This run uses the ASAP7 PDK with modified .lib files. The gates' delay, capacitance and power values were changed, so the results differ from those of the original ASAP7. The other PDK files (.lef, .gds, wire RC) are unchanged.

--- src/rtl/imm_ext_pkg.sv ---
`default_nettype none
// ============================================================================
// Module   : imm_ext_pkg
// Purpose  : Shared definitions for the immediate-extension pipeline:
//            extension mode encoding and datapath-wide default widths.
// Contents : imm_mode_t, MODE_* constants, IMM_IN_W, IMM_OUT_W
// Revision : 1.0 - initial release
// ============================================================================
package imm_ext_pkg;

    // Datapath-wide defaults for the raw immediate and the extended operand
    localparam int IMM_IN_W  = 16;
    localparam int IMM_OUT_W = 32;

    // Extension mode select
    typedef enum logic [1:0] {
        MODE_SEXT   = 2'b00,
        MODE_ZEXT   = 2'b01,
        MODE_UPPER  = 2'b10,
        MODE_BRANCH = 2'b11
    } imm_mode_t;

endpackage : imm_ext_pkg
`default_nettype wire

--- src/rtl/imm_ext_core.sv ---
`default_nettype none
// ============================================================================
// Module   : imm_ext_core
// Purpose  : Purely combinational immediate extender.
// Ports    : imm_i  [IN_W]  raw immediate
//            mode_i [2]     extension mode (SEXT/ZEXT/UPPER/BRANCH)
//            ext_o  [OUT_W] extended operand
// Revision : 1.0 - initial release
// ============================================================================
module imm_ext_core
    import imm_ext_pkg::*;
#(
    parameter int IN_W  = IMM_IN_W,
    parameter int OUT_W = IMM_OUT_W
) (
    input  logic [IN_W-1:0]  imm_i,
    input  logic [1:0]       mode_i,
    output logic [OUT_W-1:0] ext_o
);

    logic [OUT_W-1:0] w_sext;

    assign w_sext = {{(OUT_W-IN_W){imm_i[IN_W-1]}}, imm_i};

    always_comb begin
        ext_o = w_sext;
        case (imm_mode_t'(mode_i))
            MODE_SEXT:   ext_o = w_sext;
            MODE_ZEXT:   ext_o = {{(OUT_W-IN_W){1'b0}}, imm_i};
            MODE_UPPER:  ext_o = {imm_i, {(OUT_W-IN_W){1'b0}}};
            // Word offset to byte offset; the two top sign bits fall off
            MODE_BRANCH: ext_o = {w_sext[OUT_W-3:0], 2'b00};
            default:     ext_o = w_sext;
        endcase
    end

endmodule : imm_ext_core
`default_nettype wire

--- src/rtl/imm_ext_pipe.sv ---
`default_nettype none
// ============================================================================
// Module   : imm_ext_pipe
// Purpose  : Pipelined immediate generator. Extends the incoming immediate
//            at the write port and buffers result + tag in a DEPTH-entry
//            FIFO with valid/ready handshakes on both sides.
// Ports    : clk, reset (async, active-high), flush (sync discard)
//            in_valid/in_ready/in_imm/in_mode/in_tag   - producer side
//            out_valid/out_ready/out_data/out_tag      - consumer side
//            count                                     - occupied entries
// Revision : 1.0 - initial release
// ============================================================================
module imm_ext_pipe
    import imm_ext_pkg::*;
#(
    parameter int IN_W  = IMM_IN_W,
    parameter int OUT_W = IMM_OUT_W,
    parameter int DEPTH = 2,
    parameter int TAG_W = 5
) (
    input  logic                       clk,
    input  logic                       reset,
    input  logic                       flush,
    input  logic                       in_valid,
    output logic                       in_ready,
    input  logic [IN_W-1:0]            in_imm,
    input  logic [1:0]                 in_mode,
    input  logic [TAG_W-1:0]           in_tag,
    output logic                       out_valid,
    input  logic                       out_ready,
    output logic [OUT_W-1:0]           out_data,
    output logic [TAG_W-1:0]           out_tag,
    output logic [$clog2(DEPTH+1)-1:0] count
);

    localparam int                PTR_W   = (DEPTH > 1) ? $clog2(DEPTH) : 1;
    localparam int                CNT_W   = $clog2(DEPTH+1);
    localparam logic [CNT_W-1:0]  C_DEPTH = CNT_W'(DEPTH);
    localparam logic [PTR_W-1:0]  C_LAST  = PTR_W'(DEPTH-1);

    logic [OUT_W-1:0] data_q [DEPTH];
    logic [TAG_W-1:0] tag_q  [DEPTH];
    logic [PTR_W-1:0] wr_ptr_q, wr_ptr_d;
    logic [PTR_W-1:0] rd_ptr_q, rd_ptr_d;
    logic [CNT_W-1:0] count_q,  count_d;

    logic [OUT_W-1:0] w_ext;
    logic             w_push;
    logic             w_pop;

    // Explicit wrap so non-power-of-two depths work
    function automatic logic [PTR_W-1:0] ptr_inc(input logic [PTR_W-1:0] p);
        return (p == C_LAST) ? '0 : p + PTR_W'(1);
    endfunction

    imm_ext_core #(
        .IN_W  (IN_W),
        .OUT_W (OUT_W)
    ) u_core (
        .imm_i  (in_imm),
        .mode_i (in_mode),
        .ext_o  (w_ext)
    );

    // Ready depends on occupancy only: no pass-through when full
    assign in_ready  = (count_q < C_DEPTH);
    assign out_valid = (count_q != '0);
    assign out_data  = data_q[rd_ptr_q];
    assign out_tag   = tag_q[rd_ptr_q];
    assign count     = count_q;

    assign w_push = in_valid  & in_ready  & ~flush;
    assign w_pop  = out_valid & out_ready & ~flush;

    always_comb begin
        wr_ptr_d = wr_ptr_q;
        rd_ptr_d = rd_ptr_q;
        count_d  = count_q;
        if (flush) begin
            wr_ptr_d = '0;
            rd_ptr_d = '0;
            count_d  = '0;
        end else begin
            if (w_push) wr_ptr_d = ptr_inc(wr_ptr_q);
            if (w_pop)  rd_ptr_d = ptr_inc(rd_ptr_q);
            case ({w_push, w_pop})
                2'b10:   count_d = count_q + CNT_W'(1);
                2'b01:   count_d = count_q - CNT_W'(1);
                default: count_d = count_q;
            endcase
        end
    end

    always_ff @(posedge clk or posedge reset) begin
        if (reset) begin
            wr_ptr_q <= '0;
            rd_ptr_q <= '0;
            count_q  <= '0;
            for (int i = 0; i < DEPTH; i++) begin
                data_q[i] <= '0;
                tag_q[i]  <= '0;
            end
        end else begin
            wr_ptr_q <= wr_ptr_d;
            rd_ptr_q <= rd_ptr_d;
            count_q  <= count_d;
            if (w_push) begin
                data_q[wr_ptr_q] <= w_ext;
                tag_q[wr_ptr_q]  <= in_tag;
            end
        end
    end

endmodule : imm_ext_pipe
`default_nettype wire

--- config.mk ---
export PLATFORM = asap7
export DESIGN_NAME = imm_ext_pipe
export DESIGN_NICKNAME = d
export VERILOG_FILES = /design/src/rtl/imm_ext_pkg.sv /design/src/rtl/imm_ext_core.sv /design/src/rtl/imm_ext_pipe.sv
export SDC_FILE = /design/constraint.sdc
export NUM_CORES = 1
export LEC_CHECK = 0
export BUFFER_PORTS_ARGS = -buffer_cell BUFx2_ASAP7_75t_R
export CAP_MARGIN = 20
export CORE_MARGIN = 1.5
export CORE_UTILIZATION = 60
export CORNER = TC
export DETAILED_ROUTE_END_ITERATION = 7
export GPL_TIMING_DRIVEN = 1
export HOLD_SLACK_MARGIN = 6.0
export PLACE_DENSITY = 0.82
export SLEW_MARGIN = 25
export SYNTH_ARGS = -nofsm -noshare
export SYNTH_HDL_FRONTEND = slang
export SYNTH_HIERARCHICAL = 1
export SYNTH_MINIMUM_KEEP_SIZE = 0
export SYNTH_SLANG_ARGS = --single-unit
export TC_NLDM_LIB_FILES = /design/modified/asap7sc7p5t_AO_RVT_TT_nldm_211120.lib /design/modified/asap7sc7p5t_INVBUF_RVT_TT_nldm_220122.lib /design/modified/asap7sc7p5t_OA_RVT_TT_nldm_211120.lib /design/modified/asap7sc7p5t_SIMPLE_RVT_TT_nldm_211120.lib /design/modified/asap7sc7p5t_SEQ_RVT_TT_nldm_220123.lib
--- constraint.sdc ---
# times in ps, capacitances in fF
create_clock -name clk -period 420 [get_ports clk]
set_clock_uncertainty 15 [all_clocks]
set_input_delay 42 -clock clk [delete_from_list [all_inputs] [get_ports clk]]
set_output_delay 42 -clock clk [all_outputs]
set_load 1 [all_outputs]
--- asap7_excerpts/config.mk ---
# Excerpt of asap7/config.mk
# A value set with ?= is a default, which the design's own settings replace.
export DONT_USE_CELLS          = *x1p*_ASAP7* *xp*_ASAP7*
export DONT_USE_CELLS          += SDF* ICG*
export MIN_ROUTING_LAYER       ?= M2
export MIN_CLK_ROUTING_LAYER   ?= M4
export MAX_ROUTING_LAYER       ?= M7
--- asap7_excerpts/tech.lef ---
# Excerpt of asap7/lef/asap7_tech_1x_201209.lef
LAYER M2
  TYPE ROUTING ;
  DIRECTION HORIZONTAL ;
  WIDTH 0.018 ;
  PITCH 0.045 0.036 ;
END M2
LAYER M3
  TYPE ROUTING ;
  DIRECTION VERTICAL ;
  PITCH 0.036 ;
  WIDTH 0.018 ;
END M3
LAYER M4
  TYPE ROUTING ;
  DIRECTION HORIZONTAL ;
  PITCH 0.048 ;
  WIDTH 0.024 ;
END M4
LAYER M5
  TYPE ROUTING ;
  DIRECTION VERTICAL ;
  PITCH 0.048 ;
  WIDTH 0.024 ;
END M5
LAYER M6
  TYPE ROUTING ;
  DIRECTION HORIZONTAL ;
  PITCH 0.064 ;
  WIDTH 0.032 ;
END M6
LAYER M7
  TYPE ROUTING ;
  DIRECTION VERTICAL ;
  PITCH 0.064 ;
  WIDTH 0.032 ;
  TYPE ROUTING ;
  DIRECTION VERTICAL ;
END M7
# Excerpt of asap7/lef/asap7sc7p5t_28_R_1x_220121a.lef
SITE asap7sc7p5t
  CLASS CORE ;
  SIZE 0.054 BY 0.270 ;
END asap7sc7p5t
--- asap7_excerpts/setRC.tcl ---
# Excerpt of asap7/setRC.tcl
# Resistance in kohm and capacitance in fF, per um of wire. Final timing uses extracted values instead.
set_layer_rc -layer M2 -resistance 4.62311E-02 -capacitance 1.84542E-01
set_layer_rc -layer M3 -resistance 3.63251E-02 -capacitance 1.53955E-01
set_layer_rc -layer M4 -resistance 2.03083E-02 -capacitance 1.89434E-01
set_layer_rc -layer M5 -resistance 1.93005E-02 -capacitance 1.71593E-01
set_layer_rc -layer M6 -resistance 1.18619E-02 -capacitance 1.76146E-01
set_layer_rc -layer M7 -resistance 1.25311E-02 -capacitance 1.47030E-01
set_wire_rc -signal -resistance 3.23151E-02 -capacitance 1.73323E-01
set_wire_rc -clock -resistance 5.13971E-02 -capacitance 1.44549E-01
--- asap7_excerpts/modified/cells.lib ---
/* modified .lib: these are not the original PDK's values */
/* An excerpt, not the whole library; the values are the modified ones that the flow read. Cells:
   for some kinds of gate, the type with the most total area after synthesis of the first run. It
   also covers part of the worst setup path after layout of the first run. Some of that path's arcs
   have their delay table, with only the index points near the path's slews and loads. Further
   tables are examples, with their first few index points only. Units and nominal conditions, the
   same in each file, are given once. Everything else is left out. */
/* /design/modified/asap7sc7p5t_AO_RVT_TT_nldm_211120.lib (modified) */
library (asap7sc7p5t_AO_RVT_TT_nldm_211120) {
  delay_model : table_lookup;
  capacitive_load_unit (1,ff);
  leakage_power_unit : "1pW";
  time_unit : "1ps";
  voltage_unit : "1V";
  nom_voltage : 0.7;
  lu_table_template (delay_template_7x7_x1) {
    variable_1 : input_net_transition;
    variable_2 : total_output_net_capacitance;
  }
  cell (AO21x1_ASAP7_75t_R) {
    area : 0.08748;
    leakage_power () {
      value : 69.1598;
    }
    pin (Y) {
      direction : output;
      function : "(A1 * A2) + (B)";
      timing () {
        related_pin : "A1";
        timing_sense : positive_unate;
        timing_type : combinational;
        cell_rise (delay_template_7x7_x1) {
          index_1 ("5, 10");
          index_2 ("0.72, 1.44, 2.88");
          values ( \
            "15.6505, 18.7223, 24.3041", \
            "16.6904, 19.7607, 25.3374" \
          );
        }
      }
    }
    pin (A1) {
      direction : input;
      capacitance : 0.783995;
      rise_capacitance : 0.783995;
      fall_capacitance : 0.771945;
    }
    pin (A2) {
      direction : input;
      capacitance : 0.803728;
      rise_capacitance : 0.803728;
      fall_capacitance : 0.80315;
    }
    pin (B) {
      direction : input;
      capacitance : 0.804739;
      rise_capacitance : 0.795959;
      fall_capacitance : 0.804739;
    }
  }
}
/* /design/modified/asap7sc7p5t_INVBUF_RVT_TT_nldm_220122.lib (modified) */
library (asap7sc7p5t_INVBUF_RVT_TT_nldm_211120) {
  lu_table_template (delay_template_7x7_x1) {
    variable_1 : input_net_transition;
    variable_2 : total_output_net_capacitance;
  }
  cell (BUFx2_ASAP7_75t_R) {
    area : 0.0729;
    leakage_power () {
      value : 150.069;
    }
    pin (Y) {
      direction : output;
      function : "A";
      timing () {
        related_pin : "A";
        timing_sense : positive_unate;
        timing_type : combinational;
        cell_rise (delay_template_7x7_x1) {
          index_1 ("5, 10, 20, 40");
          index_2 ("1.44, 2.88");
          values ( \
            "17.4819, 20.9046", \
            "19.317, 22.6678", \
            "22.6519, 26.0253", \
            "28.1817, 31.6608" \
          );
        }
      }
    }
    pin (A) {
      direction : input;
      capacitance : 0.641135;
      rise_capacitance : 0.641135;
      fall_capacitance : 0.641076;
    }
  }
  cell (BUFx3_ASAP7_75t_R) {
    area : 0.08748;
    pin (Y) {
      direction : output;
      function : "A";
      timing () {
        related_pin : "A";
        timing_sense : positive_unate;
        timing_type : combinational;
        cell_rise (delay_template_7x7_x1) {
          index_1 ("20, 40");
          index_2 ("11.52, 23.04, 46.08");
          values ( \
            "35.4564, 51.1309, 82.2841", \
            "41.0326, 56.6903, 87.6947" \
          );
        }
      }
    }
    pin (A) {
      direction : input;
      capacitance : 0.755508;
      rise_capacitance : 0.755508;
      fall_capacitance : 0.755479;
    }
  }
  cell (INVx1_ASAP7_75t_R) {
    area : 0.04374;
    leakage_power () {
      value : 43.485;
    }
    pin (Y) {
      direction : output;
      function : "!A";
      timing () {
        related_pin : "A";
        timing_sense : negative_unate;
        timing_type : combinational;
        cell_rise (delay_template_7x7_x1) {
          index_1 ("5, 10");
          index_2 ("0.72, 1.44");
          values ( \
            "5.73293, 8.16824", \
            "7.22047, 9.6412" \
          );
        }
      }
    }
    pin (A) {
      direction : input;
      capacitance : 0.824504;
      rise_capacitance : 0.824504;
      fall_capacitance : 0.824131;
    }
  }
}
/* /design/modified/asap7sc7p5t_OA_RVT_TT_nldm_211120.lib (modified) */
library (asap7sc7p5t_OA_RVT_TT_nldm_211120) {
  lu_table_template (delay_template_7x7_x1) {
    variable_1 : input_net_transition;
    variable_2 : total_output_net_capacitance;
  }
  power_lut_template (power_template_7x7_x1) {
    variable_1 : input_transition_time;
    variable_2 : total_output_net_capacitance;
  }
  cell (OA21x2_ASAP7_75t_R) {
    area : 0.10206;
    leakage_power () {
      value : 165.374;
    }
    pin (Y) {
      direction : output;
      function : "(A1 * B) + (A2 * B)";
      timing () {
        related_pin : "A1";
        timing_sense : positive_unate;
        timing_type : combinational;
        cell_rise (delay_template_7x7_x1) {
          index_1 ("160, 320");
          index_2 ("1.44, 2.88");
          values ( \
            "45.0565, 48.6906", \
            "57.2464, 61.339" \
          );
        }
      }
      internal_power () {
        related_pin : "B";
        when : "(!A1 * A2)";
        rise_power (power_template_7x7_x1) {
          index_1 ("5, 10, 20");
          index_2 ("1.44, 2.88");
          values ( \
            "0.151036, 0.158335", \
            "0.147816, 0.154895", \
            "0.144177, 0.147455" \
          );
        }
      }
    }
    pin (A1) {
      direction : input;
      capacitance : 0.64898;
      rise_capacitance : 0.64016;
      fall_capacitance : 0.64898;
    }
    pin (A2) {
      direction : input;
      capacitance : 0.684322;
      rise_capacitance : 0.683191;
      fall_capacitance : 0.684322;
    }
    pin (B) {
      direction : input;
      capacitance : 0.670005;
      rise_capacitance : 0.670005;
      fall_capacitance : 0.66118;
    }
  }
}
/* /design/modified/asap7sc7p5t_SIMPLE_RVT_TT_nldm_211120.lib (modified) */
library (asap7sc7p5t_SIMPLE_RVT_TT_nldm_211120) {
  lu_table_template (delay_template_7x7_x1) {
    variable_1 : input_net_transition;
    variable_2 : total_output_net_capacitance;
  }
  power_lut_template (power_template_7x7_x1) {
    variable_1 : input_transition_time;
    variable_2 : total_output_net_capacitance;
  }
  cell (AND2x2_ASAP7_75t_R) {
    area : 0.08748;
    leakage_power () {
      value : 125.82;
    }
    pin (Y) {
      direction : output;
      function : "(A * B)";
      timing () {
        related_pin : "A";
        timing_sense : positive_unate;
        timing_type : combinational;
        cell_rise (delay_template_7x7_x1) {
          index_1 ("5, 10, 20");
          index_2 ("1.44, 2.88, 5.76");
          values ( \
            "18.0519, 21.3806, 27.164", \
            "19.1771, 22.4958, 28.3015", \
            "21.3217, 24.6347, 30.4256" \
          );
        }
      }
    }
    pin (A) {
      direction : input;
      capacitance : 0.613824;
      rise_capacitance : 0.613824;
      fall_capacitance : 0.597031;
    }
    pin (B) {
      direction : input;
      capacitance : 0.668429;
      rise_capacitance : 0.668052;
      fall_capacitance : 0.668429;
    }
  }
  cell (NAND2x1_ASAP7_75t_R) {
    area : 0.08748;
    leakage_power () {
      value : 51.0919;
    }
    pin (Y) {
      direction : output;
      function : "(!A) + (!B)";
      timing () {
        related_pin : "A";
        timing_sense : negative_unate;
        timing_type : combinational;
        cell_rise (delay_template_7x7_x1) {
          index_1 ("5, 10, 20");
          index_2 ("0.72, 1.44, 2.88");
          values ( \
            "7.78283, 10.006, 14.3421", \
            "9.06937, 11.3655, 15.6871", \
            "11.813, 14.0659, 18.4411" \
          );
        }
      }
    }
    pin (A) {
      direction : input;
      capacitance : 1.02979;
      rise_capacitance : 1.02979;
      fall_capacitance : 0.99213;
    }
    pin (B) {
      direction : input;
      capacitance : 1.02994;
      rise_capacitance : 1.0284;
      fall_capacitance : 1.02994;
    }
  }
  cell (NOR2x1_ASAP7_75t_R) {
    area : 0.08748;
    leakage_power () {
      value : 61.5471;
    }
    pin (Y) {
      direction : output;
      function : "(!A * !B)";
      timing () {
        related_pin : "A";
        timing_sense : negative_unate;
        timing_type : combinational;
        cell_rise (delay_template_7x7_x1) {
          index_1 ("5, 10, 20");
          index_2 ("0.72, 1.44, 2.88");
          values ( \
            "8.07165, 10.5117, 15.3186", \
            "9.37932, 11.8386, 16.6705", \
            "11.4555, 14.1921, 19.0499" \
          );
        }
      }
    }
    pin (A) {
      direction : input;
      capacitance : 1.39189;
      rise_capacitance : 1.3396;
      fall_capacitance : 1.39189;
    }
    pin (B) {
      direction : input;
      capacitance : 1.41388;
      rise_capacitance : 1.41388;
      fall_capacitance : 1.41045;
    }
  }
  cell (OR4x1_ASAP7_75t_R) {
    area : 0.10206;
    leakage_power () {
      value : 86.1621;
    }
    pin (Y) {
      direction : output;
      function : "(A) + (B) + (C) + (D)";
      timing () {
        related_pin : "A";
        timing_sense : positive_unate;
        timing_type : combinational;
        cell_rise (delay_template_7x7_x1) {
          index_1 ("5, 10");
          index_2 ("0.72, 1.44, 2.88");
          values ( \
            "13.7664, 16.8934, 22.8329", \
            "15.4952, 18.6075, 24.5524" \
          );
        }
      }
      internal_power () {
        related_pin : "D";
        rise_power (power_template_7x7_x1) {
          index_1 ("5, 10");
          index_2 ("0.72, 1.44, 2.88");
          values ( \
            "0.0942713, 0.0981499, 0.101528", \
            "0.091258, 0.0949514, 0.0984969" \
          );
        }
      }
    }
    pin (A) {
      direction : input;
      capacitance : 0.625984;
      rise_capacitance : 0.625984;
      fall_capacitance : 0.622123;
    }
    pin (B) {
      direction : input;
      capacitance : 0.579448;
      rise_capacitance : 0.568128;
      fall_capacitance : 0.579448;
    }
    pin (C) {
      direction : input;
      capacitance : 0.575166;
      rise_capacitance : 0.56388;
      fall_capacitance : 0.575166;
    }
    pin (D) {
      direction : input;
      capacitance : 0.595594;
      rise_capacitance : 0.582532;
      fall_capacitance : 0.595594;
    }
  }
  cell (TIEHIx1_ASAP7_75t_R) {
    area : 0.04374;
    leakage_power () {
      value : 0.754076;
    }
    pin (H) {
      direction : output;
      function : "1";
    }
  }
  cell (XNOR2x2_ASAP7_75t_R) {
    area : 0.16038;
    leakage_power () {
      value : 160.845;
    }
    pin (Y) {
      direction : output;
      function : "(A * B) + (!A * !B)";
      timing () {
        related_pin : "A";
        timing_sense : positive_unate;
        timing_type : combinational;
        when : "B";
        cell_rise (delay_template_7x7_x1) {
          index_1 ("5, 10");
          index_2 ("1.44, 2.88, 5.76");
          values ( \
            "17.205, 20.1086, 25.0949", \
            "18.1121, 21.0153, 26.0027" \
          );
        }
      }
    }
    pin (A) {
      direction : input;
      capacitance : 0.943475;
      rise_capacitance : 0.939341;
      fall_capacitance : 0.943475;
    }
    pin (B) {
      direction : input;
      capacitance : 0.912138;
      rise_capacitance : 0.912138;
      fall_capacitance : 0.810697;
    }
  }
}
/* /design/modified/asap7sc7p5t_SEQ_RVT_TT_nldm_220123.lib (modified) */
library (asap7sc7p5t_SEQ_RVT_TT_nldm_220123) {
  lu_table_template (delay_template_7x7) {
    variable_1 : input_net_transition;
    variable_2 : total_output_net_capacitance;
  }
  power_lut_template (passive_power_template_7x1) {
    variable_1 : input_transition_time;
  }
  cell (DFFASRHQNx1_ASAP7_75t_R) {
    area : 0.37908;
    leakage_power () {
      value : 213.531;
    }
    pin (QN) {
      direction : output;
      function : "IQN";
      timing () {
        related_pin : "CLK";
        timing_sense : non_unate;
        timing_type : rising_edge;
        cell_rise (delay_template_7x7) {
          index_1 ("20, 40");
          index_2 ("1.44, 2.88");
          values ( \
            "42.4821, 48.3648", \
            "46.3207, 52.2109" \
          );
        }
      }
    }
    pin (CLK) {
      direction : input;
      capacitance : 0.490673;
      rise_capacitance : 0.490673;
      fall_capacitance : 0.488762;
      internal_power () {
        when : "(!D * !RESETN * !SETN * !QN)";
        rise_power (passive_power_template_7x1) {
          index_1 ("5, 10, 20");
          values ( \
            "0.360469, 0.356546, 0.349958" \
          );
        }
      }
    }
    pin (D) {
      direction : input;
      capacitance : 0.59538;
      rise_capacitance : 0.59538;
      fall_capacitance : 0.59228;
    }
    pin (RESETN) {
      direction : input;
      capacitance : 0.784177;
      rise_capacitance : 0.784177;
      fall_capacitance : 0.781563;
    }
    pin (SETN) {
      direction : input;
      capacitance : 1.14422;
      rise_capacitance : 1.14187;
      fall_capacitance : 1.14422;
    }
    ff (IQN,IQNN) {
      clear : "!SETN";
      clocked_on : "CLK";
      next_state : "!D";
      preset : "!RESETN";
    }
  }
}
(results with the modified .lib)
### After elaboration in Yosys (flattened, before gate mapping)

Index checks and enable logic that the tools add are counted.

| word-level totals | value |
|---|---|
| input bits | 28 |
| flip-flop bits (word level) | 78 |
| output and inout port bits | 41 |
| word-level logic and storage cells | 54 |

| cells by class | value |
|---|---|
| eq/ne operators | 5 |
| reduce and logical (&&, ||, !) cells | 6 |
| bitwise logic cells | 7 |
| mux-type cells | 21 |
| order comparisons | 4 |
| add/subtract/negate cells | 4 |

Operators with widths:

| operator | number |
|---|---|
| $mux 32 | 4 |
| $pmux 32 s4 | 1 |
| $bwmux 64 | 1 |
| $demux 32 s1 | 1 |
| $mux 5 | 4 |
| $bwmux 10 | 1 |
| $eq 2x2->1 const B | 3 |
| $mux 1 | 6 |
| $reduce_bool 2->1 | 3 |
| $demux 5 s1 | 1 |
| $and 1x1->1 | 4 |
| $eq 2x1->1 const B | 2 |
| $ge 2x2->1 const B | 2 |
| $not 1->2 | 2 |
| $pmux 2 s2 | 1 |
| $reduce_bool 3->1 | 1 |
| $add 1x1->1 const B | 2 |
| $add 2x1->2 const B | 1 |
| $logic_not 2->1 | 1 |
| $lt 2x1->1 const B | 1 |
| $lt 2x2->1 const B | 1 |
| $mux 2 | 1 |
| $sub 2x1->2 const B | 1 |
| $logic_and 1x1->1 | 1 |
| $not 1->1 | 1 |

### Depth between registers and ports, before layout

Gate-level depths: netlist of the first run.

| logic depth | value |
|---|---|
| word-level depth | 6 |
| depth in mapped cells | 7 |
| gate-level depth less buffers | 5 |

### By module

The synthesis of the first run kept the hierarchy.

Modules (own cells, without submodules):

| module | times used | area an instance (µm²) | sequential area each (µm²) | cells an instance |
|---|---|---|---|---|
| imm_ext_pipe | 1 | 61.615 | 29.568 | 441 |
| imm_ext_core | 1 | 6.459 | 0.000 | 60 |

### Worst setup path before layout of the first run

Ideal clock, no wire load.

| timing | value |
|---|---|
| kind | reg2out |
| start point | reg rd_ptr_q |
| end point | out out_data[0] |
| slack | 198.3 ps |
| arrival time | 164.7 ps |
| path buffers | 2 |
| cell stages (with the launch flop) | 5 |
| required time | 363.0 ps |
| cell sequence | DFFASRHQNx1 -> BUFx2 -> BUFx2 -> NAND2x1 -> OA21x2 |

| on the way | value |
|---|---|
| word-level cells in the longest chain between the ends | 4 |

RTL lines:

| what | RTL line | RTL |
|---|---|---|
| start, declared | imm_ext_pipe.sv:44 | `logic [PTR_W-1:0] rd_ptr_q, rd_ptr_d;` |
| start signal, assigned | imm_ext_pipe.sv:105 | `rd_ptr_q <= rd_ptr_d;` |
| $not 1->2 (not written as such) | imm_ext_pipe.sv:68 | `assign out_data = data_q[rd_ptr_q];` |
| $mux 32 (not written as such) (3 in series) | imm_ext_pipe.sv:68 |  |
| end, declared | imm_ext_pipe.sv:31 | `output logic [OUT_W-1:0] out_data,` |

Every way passes these cells. The select of a mux whose other input is x is not followed.

### Worst setup path after layout of the first run

| timing | value |
|---|---|
| start point | reg rd_ptr_q |
| end point | out out_data[26] |

Same word-level chain as after synthesis.

### The excerpt's cells in the synthesized netlist of the first run

Instances and area:

| cell | number | area of all instances (µm²) |
|---|---|---|
| DFFASRHQNx1 | 78 | 29.568 |
| OA21x2 | 114 | 11.635 |
| OR4x1 | 74 | 7.552 |
| INVx1 | 79 | 3.455 |
| NAND2x1 | 38 | 3.324 |
| BUFx2 | 28 | 2.041 |
| AO21x1 | 21 | 1.837 |
| AND2x2 | 7 | 0.612 |
| BUFx3 | 6 | 0.525 |
| XNOR2x2 | 1 | 0.160 |
| NOR2x1 | 1 | 0.087 |
| TIEHIx1 | 1 | 0.044 |
| other types (15) | 53 | 7.232 |
| total | 501 | 68.074 |

### Slew, load and delay along the final worst setup path of the first run

Loads are pin plus wire capacitance. Wire resistance can move a delay away from a plain table lookup.

| start of the path | value |
|---|---|
| kind | reg2out |
| launch clock arrival | 67.1 ps |

Arc by arc:

| cell | arc | edge in and out | input wire delay (ps) | input slew (ps) | fanout | load (fF) | cell delay (ps) |
|---|---|---|---|---|---|---|---|
| DFFASRHQNx1 | CLK->QN | rise->rise | 0.0 | 25.7 | 2 | 1.75 | 44.8 |
| BUFx3 | A->Y | rise->rise | 0.1 | 20.2 | 46 | 44.24 | 66.9 |
| OA21x2 | A1->Y | rise->rise | 23.2 | 166.3 | 1 | 1.45 | 45.5 |
| BUFx2 | A->Y | rise->rise | 0.3 | 14.9 | 1 | 1.17 | 20.3 |

| at the end point | value |
|---|---|
| arrival time | 268.4 ps |
| required time | 363.0 ps |
| slack | 94.6 ps |

(results with the modified .lib)
==> run_results.csv, run 1 <==
group,metric,value,unit
status,run_status,"completed",
sta,setup_violations,0,
sta,fin_crit,325,ps
power_and_ir_drop,p_int,0.632,mW
global_routing,grt.overflow.total,0,
floorplanning,initial_core_util,60.8,%
critical_path,critPathSlowestCell,"BUFx3",
sta,finalCritPeriodShare,77.5,%
critical_path,path_delay_family,"buffers and inverters",
global_routing,groute.usage.overall,9.43,%
global_routing,grt_pass1_vias,4534,
placement,dpl_cell_area,74.1,sq um
clock_tree,numClockSinks,78,
global_routing,grt_pass1_wl,2.25,mm
route,dr.pass1.iters,4,
synth,ys_seq_area_share,43.4,%
clock_tree,path_clk_slew,26,ps
final_layout,fin_area,76.6,sq um
route,drc,0,
synth,synth_area_leader_cell,"DFFASRHQNx1",
final_layout,layout-drive-gt1-share,38.0,%
critical_path,crit_arrival,268,ps
clock_tree,cts_setup_buffers,0,
critical_path,endpoint_kind,"primary output",
sta,maxSlewViolCount,0,
clock_tree,numCtsBuffers,9,
floorplanning,rows,39,
synth,synth-async-reset-ratio,100,%
power_and_ir_drop,p_comb_share,32.4,%
sta,maxClockFrequency,3070,MHz
placement,gp_congestion,0.581,
final_layout,synthToLayoutAreaGrowth,12.5,%
critical_path,path_buf_inv,2,
power_and_ir_drop,max-vdd-ir-drop,4980,uV
sta,hold_viol_final,0,
power_and_ir_drop,swShare,28.7,%
sta,setup_slack,94.6,ps
run,maxCapViolCount,0,
sta,rsz0062_at_grt,"false",
final_layout,fin_nets,652,
critical_path,crit_type,"flop to primary output",
sta,setup-tns-final,0,ps
critical_path,slowest_delay,67,ps
placement,portBuffers,68,
synth,netlist_area,68.1,sq um
floorplanning,die_y,13.7,um
clock_tree,cts_tree,"built",
clock_tree,clk_latency,67,ps
sta,whs,11.1,ps
clock_tree,htreeDepth,3,
worst_hold_path,hold_class,"primary input to flop",
floorplanning,pin_count,69,
route,vias_per_cell,7.09,
power_and_ir_drop,sequentialPowerShare,47.7,%
route,drtIter0Drc,117,
final_layout,antenna_cells,0,
synth,yosysWarnings,33,
route,via_count,5011,
sta,max-slew-margin-rel,29.1,%
global_routing,grt_max_degree,77,
power_and_ir_drop,p_leak,42.6,nW
route,wl_per_cell,2.01,um
synth,synth_seq_cells,78,
clock_tree,cts-root-buf,"BUFx4",
clock_tree,cts_buffer_depth,2,
sta,worstMarginPinSlew,227,ps
floorplanning,die_area,186,sq um
critical_path,worstPathRequired,363,ps
route,wl,1.42,mm
floorplanning,dieWidth,13.7,um
synth,netlist-cell-type-count,27,
placement,hpwlAfterDp,929,um
floorplanning,design.core.area,112,sq um
critical_path,crit_fanout,46,
critical_path,critPathLaunchType,"flop",
synth,synth_top_area_share,43.4,%
critical_path,worstPathCellList,"BUFx3 -> OA21x2 -> BUFx2",
power_and_ir_drop,power_switching,0.254,mW
synth,avgSynthCellArea,0.136,sq um
route,ant_nets,0,
power_and_ir_drop,p_clk_share,19.9,%
placement,pre_cts_slack,146,ps
synth,synthFlopType,"DFFASRHQNx1",
synth,synth_area_leaders,"DFFASRHQNx1, OA21x2, OR4x1",
synth,synth_cells,501,
power_and_ir_drop,powerDensity,11600,nW/um^2
[metal layers]
metal / track usage [%] / up-vias / wire, um
M7: 0 / - / 0
M6: 0 / 0 / 0
M5: 3.34 / 0 / 53
M4: 2.06 / 49 / 148
M3: 18.6 / 347 / 708
M2: 22.2 / 2741 / 513
M1: - / 1874 / -
[cells by family (layout without fill, tap and decap cells)]
logic type | count (synthesis) | after routing | synth area share, %
other | 1 | 78 | 0.0643
buffers and inverters | 131 | 182 | 13.3
XOR/XNOR | 1 | 1 | 0.236
AND/OR/NAND/NOR | 127 | 127 | 18.3
AO/OA/AOI/OAI | 163 | 163 | 24.7
flip-flops | 78 | 78 | 43.4
[layout by cell type, fill, tap and decap left out]
cell type | synthesis | layout
OA21x2 | 114 | 114
INVx1 | 79 | 78
BUFx2 | 28 | 78
DFFASRHQNx1 | 78 | 78
TIEHIx1 | 1 | 78
OR4x1 | 74 | 74
NAND2x1 | 38 | 38
AO21x1 | 21 | 21
AO22x1 | 14 | 14
AO21x2 | 10 | 10
BUFx4 | 0 | 9
AND2x2 | 7 | 7
BUFx3 | 6 | 6
INVx2 | 1 | 5
AOI21x1 | 3 | 3
AND4x1 | 2 | 2
BUFx6f | 5 | 2
NAND2x2 | 1 | 1
AND3x1 | 1 | 1
XNOR2x2 | 1 | 1
NOR2x1 | 1 | 1
OR3x1 | 1 | 1
OAI21x1 | 1 | 1
BUFx24 | 0 | 1
INVx3 | 0 | 1
BUFx8 | 0 | 1
AND2x4 | 1 | 1
INVx4 | 1 | 1
AND3x4 | 1 | 1
[state kept, by name, indices dropped and copies added, names as in the netlist]
signal,cells
data_q,64
tag_q,10
count,2
rd_ptr_q,1
wr_ptr_q,1
[through the flow]
| step | total power [mW] | std cells | utilization, % |
|---|---|---|---|
| 3_3_place_gp | 0.712 | 682 | 66.1 |
| 5_1_grt | 0.913 | 707 | 68.3 |
| 3_5_place_dp | 0.716 | 682 | 66.1 |
| 2_1_floorplan | 0.663 | 578 | - |
| 4_1_cts | 0.888 | 706 | 68.3 |
| 6_report | 0.886 | 707 | 68.3 |
[worst register-to-register path: stages, from the launching register on]
cell,delay (ps)
DFFASRHQNx1,45
BUFx3,60
AND4x1,46
BUFx3,59
OA21x2,49
[power by group through the flow]
| stage | registers (mW) | logic, mW | clock network [mW] |
|---|---|---|---|
| after floorplan | 0.427 | 0.236 | 0 |
| after CTS | 0.423 | 0.288 | 0.177 |
| after detailed placement | 0.431 | 0.285 | 0 |
| final | 0.423 | 0.287 | 0.176 |
| after global routing | 0.426 | 0.302 | 0.184 |
| after global placement | 0.430 | 0.282 | 0 |
[final timing paths]
check | cells past startpoint | slack, ps | to | start
min in group asynchronous | 3 | 14 | data_q[1] | reset
worst max-delay path | 3 | 95 | out_data[26] | rd_ptr_q
max in group asynchronous | 4 | 270 | data_q[56] | reset
worst min-delay path | 4 | 11 | count[0] | out_ready
worst max register to register | 4 | 132 | data_q[37] | wr_ptr_q
worst min register to register | 2 | 40 | data_q[28] | data_q[28]
[timing repair]
action | in CTS | in global routing
hold buffers | 8 | 1
gates resized for setup | 0 | 0
hold endpoints to repair | 44 | 1
[area by class of cell]
class	instances	area, sq um
Timing Repair Buffer	85	6.43
Tie cell	78	3.41
Tap cell	78	2.27
Fill cell	590	35.5
Sequential cell	78	29.6
Inverter	81	3.62
Clock buffer	12	1.60
Clock inverter	4	0.248
Multi-Input combinational cell	291	29.4
[Yosys cell counts, types with 3 or more instances]
cell,n
AND2x2,7
AO21x1,21
AO21x2,10
AO22x1,14
AOI21x1,3
BUFx12f,6
BUFx2,28
BUFx3,6
BUFx4f,5
BUFx6f,5
DFFASRHQNx1,78
INVx1,79
NAND2x1,38
OA21x2,114
OR4x1,74
No activity file was read; power rests on OpenSTA's default activity.
==> inputs of run 2 (changes only) <==
CORE_UTILIZATION = 53   (was 60)
PLACE_DENSITY = 0.76   (was 0.82)
clock period = 280 ps   (was 420 ps; I/O delays follow)
(results with the modified .lib)
==> run_results.csv, run 2 (synthesis results as in run 1) <==
group,metric,value,unit
status,run_status,"completed",
global_routing,grt_pass1_vias,4668,
global_routing,grt_pass1_wl,2.36,mm
final_layout,largest_reg_flops,64,
floorplanning,pin_count,69,
sta,rsz0062_at_grt,"true",
route,drc,0,
sta,hold_viol_final,0,
sta,worstMarginPinSlew,107,ps
power_and_ir_drop,max-vdd-ir-drop,10400,uV
route,drtIter0Drc,130,
floorplanning,rows,41,
worst_hold_path,hold_path_depth,4,
final_layout,final_cell_mix,"OA21x2, BUFx2, INVx1, DFFASRHQNx1, TIEHIx1",
final_layout,final_common_cell,"OA21x2",
clock_tree,cts-root-buf,"BUFx4",
sta,whs,8.75,ps
route,dr.pass1.iters,4,
critical_path,path_delay_family,"flip-flops",
critical_path,r2r-start,"count[1]",
sta,max-slew-margin-rel,66.5,%
sta,setup_violations,0,
clock_tree,clk_latency,68,ps
floorplanning,design.core.area,125,sq um
critical_path,r2r_setup_slack,40,ps
critical_path,worstPathRequired,237,ps
clock_tree,numCtsBuffers,9,
critical_path,worstPathCellList,"BUFx16f -> NAND2x1 -> OA21x2 -> BUFx2",
critical_path,path_buf_inv,2,
worst_hold_path,min_to,"tag_q[6]",
final_layout,synthToLayoutAreaGrowth,15.1,%
final_layout,fin_area,78.3,sq um
clock_tree,path_clk_slew,26,ps
floorplanning,die_y,14.3,um
floorplanning,dieWidth,14.3,um
sta,maxClockFrequency,3590,MHz
final_layout,regMostFlops,"data_q",
global_routing,grt_max_degree,76,
clock_tree,cts_tree,"built",
placement,hpwlAfterDp,986,um
placement,portBuffers,68,
critical_path,critPathLaunchType,"flop",
power_and_ir_drop,p_leak,45.5,nW
clock_tree,cts_buffer_depth,2,
floorplanning,initial_core_util,54.5,%
clock_tree,htreeDepth,3,
route,wl,1.49,mm
global_routing,groute.usage.overall,8.73,%
power_and_ir_drop,powerDensity,17100,nW/um^2
placement,gp_congestion,0.578,
final_layout,n_fill_cell,701,
sta,maxSlewViolCount,0,
final_layout,layout-drive-gt1-share,39.4,%
critical_path,crit_type,"flop to primary output",
floorplanning,die_area,205,sq um
critical_path,crit_fanout,56,
sta,finalCritPeriodShare,99.5,%
critical_path,endpoint_kind,"primary output",
route,wl_per_cell,2.06,um
worst_hold_path,min_from,"in_tag[1]",
final_layout,antenna_cells,0,
route,via_count,5135,
route,vias_per_cell,7.09,
global_routing,grt.overflow.total,0,
critical_path,worst_r2r_endpoint,"data_q[10]",
clock_tree,numClockSinks,78,
worst_hold_path,hold_class,"primary input to flop",
critical_path,reg2regPathDepth,3,
final_layout,fin_nets,665,
run,maxCapViolCount,0,
sta,fin_crit,279,ps
placement,dpl_cell_area,75.0,sq um
route,ant_nets,0,
critical_path,crit_arrival,236,ps
critical_path,slowest_delay,53,ps
critical_path,critPathSlowestCell,"DFFASRHQNx1",
==> run 2: cell count changes in the layout (fill, tap and decap cells not counted), sizes merged <==
cell,previous run,this run
INV,85,83
BUF,97,112
==> run 2: worst max-delay path by stage <==
| stage | depth (start not counted) | end | start |
|---|---|---|---|
| 3_5_place_dp | 5 | data_q[7] | flush |
| 6_report | 4 | out_data[1] | rd_ptr_q |
| 5_1_grt | 4 | out_data[17] | rd_ptr_q |
| 2_1_floorplan | 1 | count[0] | reset |
| 3_3_place_gp | 6 | data_q[60] | in_mode[0] |
| 4_1_cts | 4 | out_data[29] | rd_ptr_q |
==> run 2: layout make-up <==
class                           instances  area (sq um)  area share (%)
Clock buffer                           14          1.72            2.20
Sequential cell                        78          29.6            37.8
Timing Repair Buffer                   98          8.03            10.3
Inverter                               81          3.62            4.62
Multi-Input combinational cell        291          29.5            37.6
Tie cell                               78          3.41            4.36
Tap cell                               82          2.39            3.05
Clock inverter                          2         0.117           0.149
==> run 2: timing repair <==
| action | 4_1_cts | 5_1_grt |
|---|---|---|
| resized for setup | 2 | 4 |
| setup buffers | 0 | 0 |
| endpoints found under the setup margin | 16 | 15 |
| endpoints found under the hold margin | 36 | 3 |
| hold buffers | 14 | 3 |
==> run 2: tightest hold or removal path, delay by kind of cell <==
family	cells	cell delay, ps
AO/OA/AOI/OAI	1	16
AND/OR/NAND/NOR	1	15
buffers and inverters	2	31
==> run 2: power by group <==
part	switching (mW)	internal, mW	leakage [nW]
clock network	0.120	0.140	2.47
registers	0.0531	0.581	10.5
logic	0.207	0.235	32.5
==> run 2: routing by layer <==
| layer | wire [um] | GRT usage (%) | vias to the layer above |
|---|---|---|---|
| M3 | 748 | 17.6 | 392 |
| M5 | 56 | 3.23 | 0 |
| M6 | 0 | 0 | 0 |
| M1 | - | - | 1900 |
| M2 | 535 | 19.8 | 2782 |
| M7 | 0 | 0 | - |
| M4 | 153 | 2.14 | 61 |
==> run 2: per-stage QoR <==
stage                     setup slack [ps]  power [mW]  util [%]  std cells  setup TNS (ps)
after floorplan                       52.8       0.995         -        578               0
after global placement                48.9        1.08      60.0        691               0
after detailed placement              46.1        1.08      60.0        691               0
after CTS                             3.22        1.34      62.4        721               0
after global routing                 -4.47        1.37      62.7        724           -37.2
final                                 1.31        1.34      62.7        724               0
==> inputs of run 3 (changes only) <==
GPL_TIMING_DRIVEN = 0   (was 1)
(results with the modified .lib)
==> run_results.csv, run 3 (synthesis results as in run 1) <==
group,metric,value,unit
floorplanning,design.core.area,125,sq um
floorplanning,pin_count,69,
power_and_ir_drop,sequentialPowerShare,45.7,%
final_layout,fin_nets,706,
critical_path,critPathLaunchType,"flop",
worst_hold_path,hold_class,"primary input to flop",
power_and_ir_drop,p_comb_share,34.1,%
power_and_ir_drop,power_switching,0.384,mW
clock_tree,cts-root-buf,"BUFx4",
run,maxCapViolCount,0,
critical_path,worstPathCellList,"BUFx2 -> NAND2x1 -> OA21x2 -> BUFx2",
global_routing,grt_max_degree,40,
power_and_ir_drop,p_clk_share,20.2,%
critical_path,crit_top_cell,"BUFx2",
floorplanning,dieWidth,14.3,um
critical_path,slowest_delay,54,ps
sta,setup_violations,0,
final_layout,regMostFlops,"data_q",
clock_tree,numClockSinks,78,
final_layout,instances_no_fill,765,
final_layout,synthToLayoutAreaGrowth,22.7,%
route,vias_per_cell,7.01,
clock_tree,clk_latency,69,ps
placement,gp_congestion,0.566,
sta,hold_viol_final,0,
critical_path,critPathSlowestCell,"DFFASRHQNx1",
final_layout,final_common_cell,"OA21x2",
status,run_status,"completed",
critical_path,crit_arrival,230,ps
sta,maxClockFrequency,3670,MHz
route,wl_m4,149,um
clock_tree,cts_tree,"built",
route,wirelength_m2,581,um
sta,finalCritPeriodShare,97.4,%
sta,max-slew-margin-rel,78.9,%
worst_hold_path,hold_path_depth,4,
route,dr.pass1.iters,4,
floorplanning,initial_core_util,54.5,%
final_layout,largest_reg_flops,64,
critical_path,worstPathRequired,237,ps
route,ant_nets,0,
global_routing,grt_pass1_vias,4902,
critical_path,crit_type,"flop to primary output",
power_and_ir_drop,swShare,27.7,%
placement,portBuffers,66,
placement,dp.cells,728,
placement,dpl_cell_area,79.5,sq um
critical_path,endpoint_kind,"primary output",
global_routing,groute.usage.overall,9.37,%
placement,pre_cts_slack,37.0,ps
sta,maxSlewViolCount,0,
sta,fin_crit,273,ps
power_and_ir_drop,total_power,1.38,mW
clock_tree,numCtsBuffers,9,
route,wl_per_cell,2.06,um
sta,worstMarginPinSlew,67.7,ps
critical_path,crit_fanout,10,
power_and_ir_drop,powerDensity,16600,nW/um^2
sta,setup_slack,7.33,ps
final_layout,layout-drive-gt1-share,42.9,%
power_and_ir_drop,p_leak,54.6,nW
route,wl,1.58,mm
route,via_count,5366,
final_layout,final_cell_mix,"OA21x2, BUFx2, INVx1, DFFASRHQNx1, TIEHIx1",
route,drtIter0Drc,74,
clock_tree,htreeDepth,3,
sta,whs,8.92,ps
critical_path,reg2regPathDepth,5,
route,m3_length,786,um
final_layout,fin_area,83.6,sq um
power_and_ir_drop,p_int,1.00,mW
floorplanning,rows,41,
placement,hpwlAfterDp,1.15,mm
global_routing,grt_pass1_wl,2.50,mm
route,drc,0,
final_layout,antenna_cells,0,
floorplanning,die_area,205,sq um
power_and_ir_drop,max-vdd-ir-drop,8900,uV
clock_tree,path_clk_slew,25,ps
floorplanning,die_y,14.3,um
global_routing,grt.overflow.total,0,
clock_tree,cts_buffer_depth,2,
sta,rsz0062_at_grt,"true",
run 3: area by class of cell:
type | count | area (sq um)
fill | 660 | 41.4
sequential | 78 | 29.6
multi-input combinational | 291 | 29.4
timing repair buffer | 89 | 7.28
buffer | 50 | 5.86
inverter | 81 | 3.63
tie | 78 | 3.41
tap | 82 | 2.39
clock buffer | 15 | 1.95
clock inverter | 1 | 0.0583
run 3: final timing paths:
path / startpoint / end / slack, ps
setup reg to reg: count[1] / data_q[35] / 61
setup / recovery: rd_ptr_q / out_data[29] / 7
hold reg to reg: tag_q[0] / tag_q[0] / 40
min in group asynchronous: reset / data_q[1] / 26
max in group asynchronous: reset / data_q[15] / 180
hold / removal: in_tag[1] / tag_q[6] / 9
run 3: repair_timing:
item / in CTS / in global routing
setup buffers: 2 / 0
endpoints found under the hold margin: 92 / 3
hold buffers: 16 / 3
gates resized for setup: 9 / 7
endpoints found under the setup margin: 30 / 32
cloned: 0 / 0
run 3: per-stage QoR:
step	setup TNS, ps	utilization, %
floorplan	0	-
global placement	-808	62.9
detailed placement	0	63.7
CTS	0	66.5
global route	-53.4	66.9
finish	0	66.9
run 3: layer usage:
metal / vias to the layer above / share of wire, % / GRT usage (%)
M1: 1982 / - / -
M2: 2943 / 37 / 20.9
M3: 382 / 50 / 19.0
M4: 59 / 9.4 / 2.63
M5: 0 / 3.8 / 3.25
M6: 0 / 0 / 0
M7: - / 0 / 0
run 3: power groups by stage:
stage	Clock [mW]	Sequential, mW	Combinational [mW]
2_1_floorplan	0	0.641	0.354
3_3_place_gp	0	0.645	0.451
3_5_place_dp	0	0.646	0.459
4_1_cts	0.283	0.633	0.469
5_1_grt	0.293	0.637	0.495
6_report	0.280	0.633	0.472
run 3: critical path: cells and delay by family (launching register included):
kind                   cells  cell delay, ps
buffers and inverters      2              63
flip-flops                 1              54
AO/OA/AOI/OAI              1              21
AND/OR/NAND/NOR            1              18
